**src/rtl/encode83_debounced.sv**
```systemverilog
// encode83_debounced
// Eight raw switch inputs pass through a two-flop synchronizer and a
// whole-vector debouncer. The highest set bit of the accepted vector is then
// encoded into a 3-bit index and a 4-bit digit code that feeds a BCD
// seven-segment decoder directly; 4'hF is the decoder's blank code.
// A one-cycle change pulse and a BCD (0..9) change counter are also provided.
//
// Timing from a new x held steady (edges counted from its first sampling edge):
//   edge 1 s1, edge 2 s2, edge 3 cand, edge 3+DEBOUNCE_CYCLES stable,
//   edge 4+DEBOUNCE_CYCLES outputs and chg.
//
// There is no handshake on this block. en is a plain level enable for the
// output registers only; the synchronizer and debouncer always run.

module encode83_debounced #(
  parameter int DEBOUNCE_CYCLES = 4,
  parameter int DCNT_W          = 16
) (
  input  logic       clk,
  input  logic       rst,
  input  logic       en,
  input  logic [7:0] x,
  output logic [2:0] y,
  output logic       valid,
  output logic [3:0] digit,
  output logic       chg,
  output logic [3:0] chg_cnt
);

  // Terminal debounce count: when cand has matched s2 on this many
  // consecutive edges after being loaded, the next matching edge accepts it.
  localparam logic [DCNT_W-1:0] DCNT_LAST = DCNT_W'(DEBOUNCE_CYCLES - 1);

  // Synchronizer stages
  logic [7:0]        s1_q, s2_q;

  // Debouncer state
  logic [7:0]        cand_q, cand_d;
  logic [DCNT_W-1:0] dcnt_q, dcnt_d;
  logic [7:0]        stable_q, stable_d;

  // Priority encoder result (combinational on stable_q)
  logic [2:0]        y_n;
  logic              v_n;

  // Output registers
  logic [2:0]        y_q, y_d;
  logic              valid_q, valid_d;
  logic [3:0]        digit_q, digit_d;
  logic              chg_q, chg_d;
  logic [3:0]        chg_cnt_q, chg_cnt_d;

  // Two-flop synchronizer for the asynchronous switch vector.
  always_ff @(posedge clk) begin
    if (rst) begin
      s1_q <= '0;
      s2_q <= '0;
    end else begin
      s1_q <= x;
      s2_q <= s1_q;
    end
  end

  // Debounce next state: any change of s2 restarts the window; a full window
  // of matches copies cand into stable, after which the counter parks at the
  // terminal value so stable keeps being refreshed with the same vector.
  always_comb begin
    cand_d   = cand_q;
    dcnt_d   = dcnt_q;
    stable_d = stable_q;
    if (s2_q != cand_q) begin
      cand_d = s2_q;
      dcnt_d = '0;
    end else if (dcnt_q == DCNT_LAST) begin
      stable_d = cand_q;
    end else begin
      dcnt_d = dcnt_q + DCNT_W'(1);
    end
  end

  // Debounce registers.
  always_ff @(posedge clk) begin
    if (rst) begin
      cand_q   <= '0;
      dcnt_q   <= '0;
      stable_q <= '0;
    end else begin
      cand_q   <= cand_d;
      dcnt_q   <= dcnt_d;
      stable_q <= stable_d;
    end
  end

  // Priority encode: ascending scan so the highest set bit wins; an all-zero
  // vector yields index 0 with v_n low.
  always_comb begin
    y_n = 3'd0;
    for (int i = 0; i < 8; i++) begin
      if (stable_q[i]) y_n = 3'(i);
    end
    v_n = |stable_q;
  end

  // Output next state: with en high, load the encoder result and pulse chg if
  // the encoded {valid, y} differs from what is currently presented; the BCD
  // counter advances on the same edge as the pulse. With en low everything
  // holds and chg drops, so changes while disabled collapse into one pulse
  // when en returns.
  always_comb begin
    y_d       = y_q;
    valid_d   = valid_q;
    digit_d   = digit_q;
    chg_d     = 1'b0;
    chg_cnt_d = chg_cnt_q;
    if (en) begin
      y_d     = y_n;
      valid_d = v_n;
      digit_d = v_n ? {1'b0, y_n} : 4'hF;
      chg_d   = ({v_n, y_n} != {valid_q, y_q});
      if (chg_d) begin
        chg_cnt_d = (chg_cnt_q == 4'd9) ? 4'd0 : chg_cnt_q + 4'd1;
      end
    end
  end

  // Output registers; reset overrides en.
  always_ff @(posedge clk) begin
    if (rst) begin
      y_q       <= 3'd0;
      valid_q   <= 1'b0;
      digit_q   <= 4'hF;
      chg_q     <= 1'b0;
      chg_cnt_q <= 4'd0;
    end else begin
      y_q       <= y_d;
      valid_q   <= valid_d;
      digit_q   <= digit_d;
      chg_q     <= chg_d;
      chg_cnt_q <= chg_cnt_d;
    end
  end

  assign y       = y_q;
  assign valid   = valid_q;
  assign digit   = digit_q;
  assign chg     = chg_q;
  assign chg_cnt = chg_cnt_q;

endmodule

```
**config.mk**
```make
export PLATFORM = ihp-sg13g2
export DESIGN_NAME = encode83_debounced
export DESIGN_NICKNAME = d
export VERILOG_FILES = /design/src/rtl/encode83_debounced.sv
export SDC_FILE = /design/constraint.sdc
export NUM_CORES = 1
export LEC_CHECK = 0
export BUFFER_PORTS_ARGS = -buffer_cell sg13g2_buf_2
export CAP_MARGIN = 20
export CORE_MARGIN = 17
export CORE_UTILIZATION = 31
export DETAILED_ROUTE_END_ITERATION = 16
export PLACE_DENSITY = 0.51
export SETUP_SLACK_MARGIN = 0.2
export SLEW_MARGIN = 30
export SYNTH_ARGS = -nofsm -noshare
export SYNTH_HDL_FRONTEND = slang
export SYNTH_SLANG_ARGS = --single-unit
```
**constraint.sdc**
```tcl
create_clock -name clk -period 3.55 [get_ports clk]
set_clock_uncertainty 0.05 [all_clocks]
set_input_delay 0.1775 -clock clk [delete_from_list [all_inputs] [get_ports clk]]
set_output_delay 0.1775 -clock clk [all_outputs]
set_load 0.02 [all_outputs]
```
# After elaboration in Yosys (flattened, before gate mapping)

Cells that the tools add are included.

$add $sub $neg: 2
Eq/ne operators: 4
Muxes and demuxes: 9
Bitwise logic cells: 2
Reductions and logical operators: 5

Operators by type and width:

| cell                                                              | count |
|---|---|
| 3-bit two-way mux                                                 | 6 |
| 16-bit by 1-bit adder with 16-bit output (second input constant)  | 1 |
| 16-bit by 2-bit == test with 1-bit output (second input constant) | 1 |
| 4-bit two-way mux                                                 | 2 |
| 8-bit inequality test                                             | 1 |
| 8-bit OR reduction                                                | 1 |
| 4-bit by 1-bit adder with 4-bit output (second input constant)    | 1 |
| 4-bit == test (second input constant)                             | 1 |
| 4-bit inequality test                                             | 1 |
| 2-bit AND reduction                                               | 2 |
| 2-bit OR reduction                                                | 2 |
| 1-bit inverter                                                    | 2 |
| 1-bit two-way mux                                                 | 1 |

Flip-flop bits (word level): 61
Word-level logic and storage cells: 32

# Longest topological paths before layout

Gate-level depths: netlist of the first run.

Depth in word-level cells: 9
Depth in mapped cells: 8

# Worst setup path after synthesis of the first run

Ideal clock, no wire load.

Path kind: register to register
Start point: register stable_q[7]
End point: register chg_cnt_q[1], in the netlist chg_cnt[1]
Setup time: 0.124 ns
Arrival: 1.081 ns
Data required time: 3.376 ns
Setup slack: 2.294 ns
Cell stages (with the launch flop): 8
Cell sequence: dfrbpq_1 -> or4_1 -> and2_1 -> o21ai_1 -> a221oi_1 -> buf_4 -> or4_1 -> a21oi_2

Cells in the longest elaborated chain, start to end: 3
Elaborated cells between the ends (all ways): 4
Classes of those cells: 1 x eq/ne; 1 x mux; 2 x reduce/logical

Ends and longest elaborated chain:

| element                                                 | line    | text |
|---|---|---|
| start: declaration                                      | 40      | `logic [7:0] stable_q, stable_d;` |
| start signal: assignment                                | 90      | `stable_q <= stable_d;` |
| 8-bit OR reduction or 3-bit two-way mux (tied branches) | 101, 99 |  |
| 4-bit inequality test (*)                               | 119     | `chg_d = ({v_n, y_n} != {valid_q, y_q});` |
| 2-bit AND reduction (no line) (*)                       | --      |  |
| end signal: assignment                                  | 139     | `chg_cnt_q <= chg_cnt_d;` |
| end: declaration                                        | 51      | `logic [3:0] chg_cnt_q, chg_cnt_d;` |

Mark *: on every way between the ends. The rest lies on a longest branch, timed or not.
A chain may end at the register's enable or synchronous reset.

# Worst setup path after layout of the first run

Start point: register stable_q[7]
End point: register chg_cnt_q[3], in the netlist chg_cnt[3]

Same word-level chain as after synthesis.

==> metrics.txt, run 1 <==
die width=roughly 160 um; power per standard cell area=around 250 mW/mm^2; Seq/Total Area, Yosys=0.615; Pwr Total=1.54 mW; YS warnings=1; Netlist cell types=32; Rel. slew slack=0.800; CTS tree=built; endpoints failing hold=0; routed wl Metal3=between 2000 and 3000 um; total negative setup slack=0 ns; maximum clock rate=631 MHz; aggregate routed wire length=6450 um; Worst Setup Path Type=register to register; placed inst area=roughly 0.0055 sq mm; largest net degree at the start of global routing=17; Synth Register Bits=61; most frequent cell after synthesis=dfrbpq_1; Worst setup EP type=register; initial antenna violation count=0; HP Class=input port to register; # rows=32; Metal4 WL=around 21 um; crit path max fanout=8; GRT Residual Overflow=0; synth cell count leaders=dfrbpq_1, nor2_1, nor2b_1; prevailing post-synth register cell=dfrbpq_1; IO Count=24; vias in the first global route=~2000; Area contributors post-synth=dfrbpq_1, nor2b_1, nor2_1; dominant cell type by area after synthesis=dfrbpq_1; drt pass-1 iters=4; Worst-Skew Late Latency=around 0.33 ns; CORE AREA=0.0151 sq mm; fin cells=about 360; CTS root buffer=buf_4; total track usage=0.0391; Final Cell Area=~0.006 sq mm; WL Metal2=3540 um; tap cells=0; syn_area_per_cell=about 19 sq um; Final #Nets=roughly 370; Mapped Area=between 0.004 and 0.005 sq mm; starting density of the core=0.322; diode count=0; crit path DAT=1.73 ns; crit path time final=around 1.6 ns; Final Max Tran Viols=0; failing checks=fanout limit; Yosys top cell area share=0.615; max-fanout violation count=1; DRC Markers=0; peak supply drop=between 0.003 and 0.004 V; vias per cell=about 5; unrepaired setup endpoints after global routing=false; placed cells=335; final setup fails=0; Crit path required time=~3.7 ns; maxcap violations=0; vias post-DR=around 1800; Antenna Violating Nets Remaining=0; first-pass GRT wire length=~11000 um; fin crit share=0.446; Buffers on Ports=23; worst slew pin tran=0.502 ns; H-tree Lvls=4; Filler cells=between 900 and 1000; DIE HEIGHT=159 um; total CTS buffers=17; Post-CTS Repair Setup Buffers=0; DP Wirelength=around 4700 um; CP Launch Type=register; DIE AREA=0.0253 sq mm; Longest Clk Path Bufs=2; area delta synth->final=24.5%; wire length per cell=roughly 18 um; cells after synthesis=252; iteration-0 DRC count of the detailed router=between 90 and 100; gpl congestion=just under 0.5; layout cell share with drive strength beyond 1=0.129; Lkg Pwr=a little under 600 nW; clock slew seen by the registers of the worst setup and hold paths=0.03 ns; outcome=finished with violations; TritonCTS sink count=61
## worst max-delay path, stage by stage (launching register included)
cell	delay, ns
dfrbpq_1	0.22
or4_1	0.28
nor3_2	0.11
o21ai_1	0.07
a221oi_1	0.43
or3_1	0.21
nand4_1	0.09
## state kept, by name (all words and copies together) (netlist names), 3 cells and up
register	cells
digit	4
chg_cnt	4
y	3
cand_q	8
stable_q	8
dcnt_q	16
s2_q	8
s1_q	8
## cells in the final DEF, fill, tap and decap left out, types with 11 or more instances in the layout
cell       n
dfrbpq_1  61
tiehi     61
nor2_1    29
nor2b_1   29
buf_2     23
nand2_1   16
buf_8     16
xnor2_1   12
xor2_1    12
o21ai_1   11
## kinds of logic (layout without fill, tap and decap cells)
| logic type | after synthesis | after routing | synth area share |
|---|---|---|---|
| DFF | 61 | 61 | 0.615 |
| xor gates and xnor gates | 24 | 24 | 0.0717 |
| other | 1 | 61 | 0.00149 |
| AOI/OAI and AO/OA | 24 | 24 | 0.0482 |
| and+or+nand+nor | 126 | 126 | 0.237 |
| buffers and inverters | 15 | 67 | 0.0224 |
| muxes | 1 | 1 | 0.00373 |
## worst paths after layout
check	slack, ns	to	depth (start not counted)	from
min reg2reg	0.21	s2_q[3]	1	s1_q[3]
min	0.03	y[2]	3	en
max	1.97	chg_cnt[3]	6	stable_q[7]
max reg2reg	1.97	chg_cnt[3]	6	stable_q[7]
## repair_timing
action,in CTS,in global routing
hold buffers,9,0
gates resized for setup,0,0
endpoints found under the hold margin,9,0
## per-stage QoR
step                      hold WS (ns)  utilization  setup WS [ns]
after floorplan                  0.196            -           2.29
after global placement           0.198        0.364           2.01
after detailed placement         0.198        0.364           1.97
after CTS                       0.0214        0.401           1.97
after global routing            0.0247        0.401           1.80
final                           0.0315        0.401           1.97
## layer usage
layer,up-vias,global-route usage,part of all wire
Metal3,8,0.0637,0.45
Metal5,-,0,0.00062
Metal1,1045,-,-
Metal2,739,0.0964,0.55
Metal4,2,0,0.0033
## report_power, final
group | internal [mW] | switching, mW
Clock | 0.341 | 0.189
Sequential | 0.945 | 0.00620
Combinational | 0.0260 | 0.0312
Total | 1.31 | 0.226
## layout make-up
cell class	instances	area, sq um	area share
clock buffer	17	392	0.0648
timing repair buffer	42	428	0.0708
clock inverter	3	16.3	0.00270
multi-input combinational	175	1750	0.290
tie	61	443	0.0732
sequential	61	2990	0.494
inverter	5	27.2	0.00450
Note: power is estimated with default switching activity, not from simulation.
==> run 2: changes to the inputs <==
--- a/config.mk
+++ b/config.mk
@@ -10,7 +10,7 @@
 export CORE_MARGIN = 17
 export CORE_UTILIZATION = 31
 export DETAILED_ROUTE_END_ITERATION = 16
-export PLACE_DENSITY = 0.51
+export PLACE_DENSITY = 0.53
 export SETUP_SLACK_MARGIN = 0.2
 export SLEW_MARGIN = 30
 export SYNTH_ARGS = -nofsm -noshare
==> constraint.sdc (replaced) <==
create_clock -name clk -period 1.3 [get_ports clk]
set_clock_uncertainty 0.05 [all_clocks]
set_input_delay 0.065 -clock clk [delete_from_list [all_inputs] [get_ports clk]]
set_output_delay 0.065 -clock clk [all_outputs]
set_load 0.02 [all_outputs]
==> metrics.txt, run 2 (synthesis results as in run 1) <==
outcome=finished with violations (unchanged); failing checks=fanout limit, setup timing (was fanout limit); drt pass-1 iters=4 (unchanged); combinational share of power=0.043 (was 0.037); internal power=3.71 mW (was 1.31 mW); Final #Nets=419 (was 374); GRT Residual Overflow=0 (unchanged); crit path max fanout=8 (unchanged); routed wl Metal3=3180 um (was 2880 um); worst slew pin tran=0.210 ns (was 0.502 ns); FF+latch area=0.00301 sq mm (was 0.00299 sq mm); final setup fails=1 (was 0); Final Cell Area=0.00677 sq mm (was 0.00605 sq mm); DIE AREA=0.0253 sq mm (unchanged); Multi-input gate area=0.00189 sq mm (was 0.00175 sq mm); Sw Pwr=0.679 mW (was 0.226 mW); setup ws final=-0.00326 ns (was 1.97 ns); crit path time final=1.30 ns (was 1.58 ns); aggregate routed wire length=7150 um (was 6450 um); Rel. slew slack=0.916 (was 0.800); total CTS buffers=17 (unchanged); tap cells=0 (unchanged); starting density of the core=0.322 (unchanged); Setup WS pre-CTS=-0.00111 ns (was 1.97 ns); TritonCTS sink count=61 (unchanged); IO Count=24 (unchanged); layout cell share with drive strength beyond 1=0.233 (was 0.129); vias post-DR=1963 (was 1794); Antenna Violating Nets Remaining=0 (unchanged); HP Class=input port to register (unchanged); initial antenna violation count=0 (unchanged); Seq pwr share=0.593 (was 0.618); Filler cells=903 (was 955); total track usage=0.0410 (was 0.0391); H-tree Lvls=4 (unchanged); CP Launch Type=register (unchanged); power per standard cell area=648 mW/mm^2 (was 254 mW/mm^2); Worst Setup Path Type=register to register (unchanged); clock power share=0.365 (was 0.345); most frequent cells in the layout=tiehi, buf_1, dfrbpq_1, nor2b_1, buf_2 (was dfrbpq_1, tiehi, nor2_1, nor2b_1, buf_2); Metal4 WL=34 um (was 21 um); clock slew seen by the registers of the worst setup and hold paths=0.03 ns (about the same); DP Wirelength=4720 um (about the same); wire length per cell=17.0 um (was 17.7 um); largest net degree at the start of global routing=17 (unchanged); CTS root buffer=buf_4 (unchanged); vias per cell=4.66 (was 4.93); crit path DAT=1.46 ns (was 1.73 ns); # rows=32 (unchanged); fin crit share=1.00 (was 0.446); Lkg Pwr=558 nW (was 589 nW); global route hottest layer=Metal2 (unchanged); max reg flops=16 (unchanged); first-pass GRT wire length=11900 um (was 11200 um); maximum clock rate=767 MHz (was 631 MHz); Post-Route Utilization=0.449 (was 0.401); area delta synth->final=39.4% (was 24.5%); diode count=0 (unchanged); placed inst area=0.00560 sq mm (was 0.00549 sq mm); Pwr Total=4.39 mW (was 1.54 mW); Crit path required time=1.46 ns (was 3.70 ns); Worst-Skew Late Latency=0.33 ns (about the same); Worst setup EP type=register (unchanged); Most flops, register=dcnt_q (unchanged); die width=159 um (unchanged); unrepaired setup endpoints after global routing=true (was false); maxcap violations=0 (unchanged); most common cell after layout, fill and taps aside=tiehi; DRC Markers=0 (unchanged); WL Metal2=3930 um (was 3540 um); CORE AREA=0.0151 sq mm (unchanged); Switching Fraction=0.155 (was 0.147); max-fanout violation count=1 (unchanged); DIE HEIGHT=159 um (unchanged); iteration-0 DRC count of the detailed router=85 (was 99); Metal2 usage=0.0989 (was 0.0964); endpoints failing hold=0 (unchanged); GRT Metal4 Usage=0 (unchanged); GRT Metal3 Usage=0.0685 (was 0.0637); Buffers on Ports=23 (unchanged); vias in the first global route=2051 (was 1970); Longest Clk Path Bufs=2 (unchanged); peak supply drop=0.00565 V (was 0.00319 V); CTS tree=built (unchanged); Final Max Tran Viols=0 (unchanged); gpl congestion=0.490 (was 0.488)
## run 2: cell types whose count changed in the layout (fill, tap and decap cells not counted), sizes merged
cell / before / now
buf: 50 / 103
dlygate4sd3: 9 / 13
## run 2: final cells by class
type / instances / area share
Sequential cell: 61 / 0.445
Multi-Input combinational cell: 175 / 0.279
Timing Repair Buffer: 87 / 0.134
Clock buffer: 29 / 0.0707
Tie cell: 61 / 0.0654
Inverter: 5 / 0.00402
Clock inverter: 3 / 0.00241
## run 2: what timing repair did
| item | CTS | global route |
|---|---|---|
| hold buffers | 13 | 0 |
| endpoints found under the hold margin | 14 | 0 |
| setup buffers | 10 | 18 |
| endpoints found under the setup margin | 22 | 29 |
| pin swaps | 22 | 16 |
| gates resized for setup | 22 | 31 |
## run 2: through the flow
stage	hold slack (ns)	TNS, ns	std cells
finish	0.0337	-0.00326	421
global route	0.0334	-0.245	421
CTS	0.0133	0	403
detailed placement	0.169	-0.00111	348
global placement	0.167	0	348
floorplan	0.105	0	312
## run 2: critical path: stages (launching register included)
cell      delay [ns]
dfrbpq_2        0.19
nand2b_1        0.09
a221oi_1        0.22
or3_2           0.16
a221oi_1        0.07
buf_2           0.13
nor3_2          0.10
mux2_1          0.17
## run 2: metal layers
metal | part of all wire | up-vias
Metal1 | - | 1147
Metal2 | 0.55 | 802
Metal5 | 0 | -
Metal3 | 0.44 | 14
Metal4 | 0.0048 | 0
## run 2: final timing paths
| check | cells past startpoint | from | slack [ns] | end |
|---|---|---|---|---|
| setup / recovery | 7 | stable_q[2] | -0.003 | chg_cnt[2] |
| hold / removal | 4 | rst | 0.03 | chg_cnt[3] |
| setup reg to reg | 7 | stable_q[2] | -0.003 | chg_cnt[2] |
| hold reg to reg | 1 | s1_q[5] | 0.21 | s2_q[5] |
## run 2: power by group through the flow
stage	clock [mW]	combinational, mW	sequential [mW]
after CTS	1.65	0.171	2.60
after global placement	0	0.144	2.62
after detailed placement	0	0.145	2.62
final	1.60	0.187	2.60
after floorplan	0	0.0943	2.63
after global routing	1.74	0.209	2.60
==> run 3: changes to the inputs <==
--- a/config.mk
+++ b/config.mk
@@ -7,6 +7,7 @@
 export LEC_CHECK = 0
 export BUFFER_PORTS_ARGS = -buffer_cell sg13g2_buf_2
 export CAP_MARGIN = 20
+export CORE_ASPECT_RATIO = 1.2
 export CORE_MARGIN = 17
 export CORE_UTILIZATION = 31
 export DETAILED_ROUTE_END_ITERATION = 16
==> metrics.txt, run 3 (synthesis results as in run 1) <==
maximum clock rate=767 MHz (about the same); unrepaired setup endpoints after global routing=true (unchanged); Buffers on Ports=23 (unchanged); Final Max Tran Viols=0 (unchanged); layout cell share with drive strength beyond 1=0.251 (was 0.233); gpl congestion=0.463 (was 0.490); Antenna Violating Nets Remaining=0 (unchanged); vias per cell=4.68 (was 4.66); Switching Fraction=0.152 (was 0.155); FF-to-FF End=chg_cnt[1] (was chg_cnt[2]); # rows=35 (was 32); Final #Nets=416 (was 419); flop2flop setup slack=-0.004 ns (was -0.003 ns); worst slew pin tran=0.220 ns (was 0.210 ns); internal power=3.70 mW (was 3.71 mW); total CTS buffers=17 (unchanged); CTS root buffer=buf_4 (unchanged); clock power share=0.364 (was 0.365); starting density of the core=0.323 (was 0.322); most frequent cells in the layout=tiehi, buf_1, dfrbpq_1, buf_2 (was tiehi, buf_1, dfrbpq_1, nor2b_1, buf_2); Setup WS pre-CTS=-0.0182 ns (was -0.00111 ns); Crit path required time=1.46 ns (about the same); power per standard cell area=651 mW/mm^2 (was 648 mW/mm^2); max reg flops=16 (unchanged); maxcap violations=0 (unchanged); IO Count=24 (unchanged); FF+latch area=0.00302 sq mm (was 0.00301 sq mm); area delta synth->final=38.2% (was 39.4%); aggregate routed wire length=7020 um (was 7150 um); outcome=finished with violations (unchanged); Rel. slew slack=0.912 (was 0.916); endpoints failing hold=0 (unchanged); wire length per cell=16.8 um (was 17.0 um); Worst-Skew Late Latency=0.33 ns (about the same); R2R Path Start=stable_q[0] (was stable_q[2]); fin crit share=1.00 (about the same); Most flops, register=dcnt_q (unchanged); DIE HEIGHT=171 um (was 159 um); vias post-DR=1957 (was 1963); Longest Clk Path Bufs=2 (unchanged); die width=148 um (was 159 um); H-tree Lvls=4 (unchanged); Lkg Pwr=556 nW (was 558 nW); Filler cells=914 (was 903); crit path DAT=1.46 ns (about the same); Worst Hold Depth=4 (unchanged); DIE AREA=0.0254 sq mm (was 0.0253 sq mm); Hold Path End=chg_cnt[3] (unchanged); tap cells=0 (unchanged); iteration-0 DRC count of the detailed router=60 (was 85); CP Launch Type=register (unchanged); diode count=0 (unchanged); final setup fails=1 (unchanged); vias in the first global route=1956 (was 2051); Post-Route Utilization=0.446 (was 0.449); Worst setup EP type=register (unchanged); largest net degree at the start of global routing=17 (unchanged); Multi-input gate area=0.00190 sq mm (was 0.00189 sq mm); DRC Markers=0 (unchanged); CORE AREA=0.0151 sq mm (about the same); DP Wirelength=4740 um (was 4720 um); most common cell after layout, fill and taps aside=tiehi (unchanged); CTS tree=built (unchanged); Seq pwr share=0.595 (was 0.593); r2r worst-path depth=8 (was 7); combinational share of power=0.041 (was 0.043); hold wc startpoint=en (was rst); setup ws final=-0.00401 ns (was -0.00326 ns); crit path max fanout=8 (unchanged); Sw Pwr=0.666 mW (was 0.679 mW); first-pass GRT wire length=11500 um (was 11900 um); TritonCTS sink count=61 (unchanged); GRT Residual Overflow=0 (unchanged); crit path time final=1.30 ns (about the same); total track usage=0.0409 (was 0.0410); peak supply drop=0.00635 V (was 0.00565 V); failing checks=fanout limit, setup timing (unchanged); HP Class=input port to register (unchanged); Worst Setup Path Type=register to register (unchanged); initial antenna violation count=0 (unchanged); drt pass-1 iters=4 (unchanged); clock slew seen by the registers of the worst setup and hold paths=0.03 ns (about the same); max-fanout violation count=1 (unchanged)
==> run 3: repair_timing <==
| action | in CTS | in global routing |
|---|---|---|
| setup buffers | 13 | 12 |
| endpoints found under the hold margin | 15 | 0 |
| pin swaps | 22 | 31 |
| gates resized for setup | 31 | 24 |
| hold buffers | 11 | 0 |
| endpoints found under the setup margin | 23 | 29 |
==> run 3: final cells by class <==
class / count / area share
clock buffer: 29 / 0.0714
clock inverter: 3 / 0.00243
inverter: 5 / 0.00405
multi-input combinational: 175 / 0.284
sequential: 61 / 0.449
tie: 61 / 0.0659
timing repair buffer: 84 / 0.123
==> run 3: worst max-delay path: stages (launching register included) <==
cell	delay [ns]
dfrbpq_1	0.19
nor4_2	0.18
buf_2	0.13
nor3_2	0.04
o21ai_1	0.09
a221oi_1	0.08
buf_2	0.13
or4_1	0.22
a21oi_2	0.07
==> run 3: stage by stage <==
stage / hold slack, ns / total power [mW] / instance area [sq um] / std cells / TNS, ns
floorplan: 0.105 / 2.72 / 5320 / 312 / 0
global placement: 0.169 / 2.77 / 5610 / 350 / 0
detailed placement: 0.169 / 2.77 / 5610 / 350 / -0.0182
CTS: 0.0184 / 4.42 / 6520 / 406 / -0.00607
global route: 0.0352 / 4.53 / 6710 / 418 / -0.450
finish: 0.0311 / 4.37 / 6710 / 418 / -0.00401
==> run 3: per-layer routing <==
layer	GRT usage	wire length [um]
Metal5	0	0
Metal4	0	94
Metal3	0.0618	2780
Metal2	0.107	4150
==> run 3: power by group through the flow <==
stage | registers (mW) | logic, mW | clock network [mW]
final | 2.60 | 0.178 | 1.59
after global routing | 2.60 | 0.198 | 1.73
after CTS | 2.60 | 0.171 | 1.65
after detailed placement | 2.62 | 0.145 | 0
after global placement | 2.62 | 0.145 | 0
after floorplan | 2.63 | 0.0943 | 0
==> run 3: how the worst max path moves through the flow <==
stage                     slack, ns        start         end
final                        -0.004  stable_q[0]  chg_cnt[1]
after global routing          -0.12  stable_q[2]  chg_cnt[3]
after CTS                    -0.003  stable_q[2]  chg_cnt[2]
after detailed placement      -0.02  stable_q[3]  chg_cnt[2]
after global placement         0.01  stable_q[0]  chg_cnt[2]
after floorplan                0.09  stable_q[6]  chg_cnt[2]
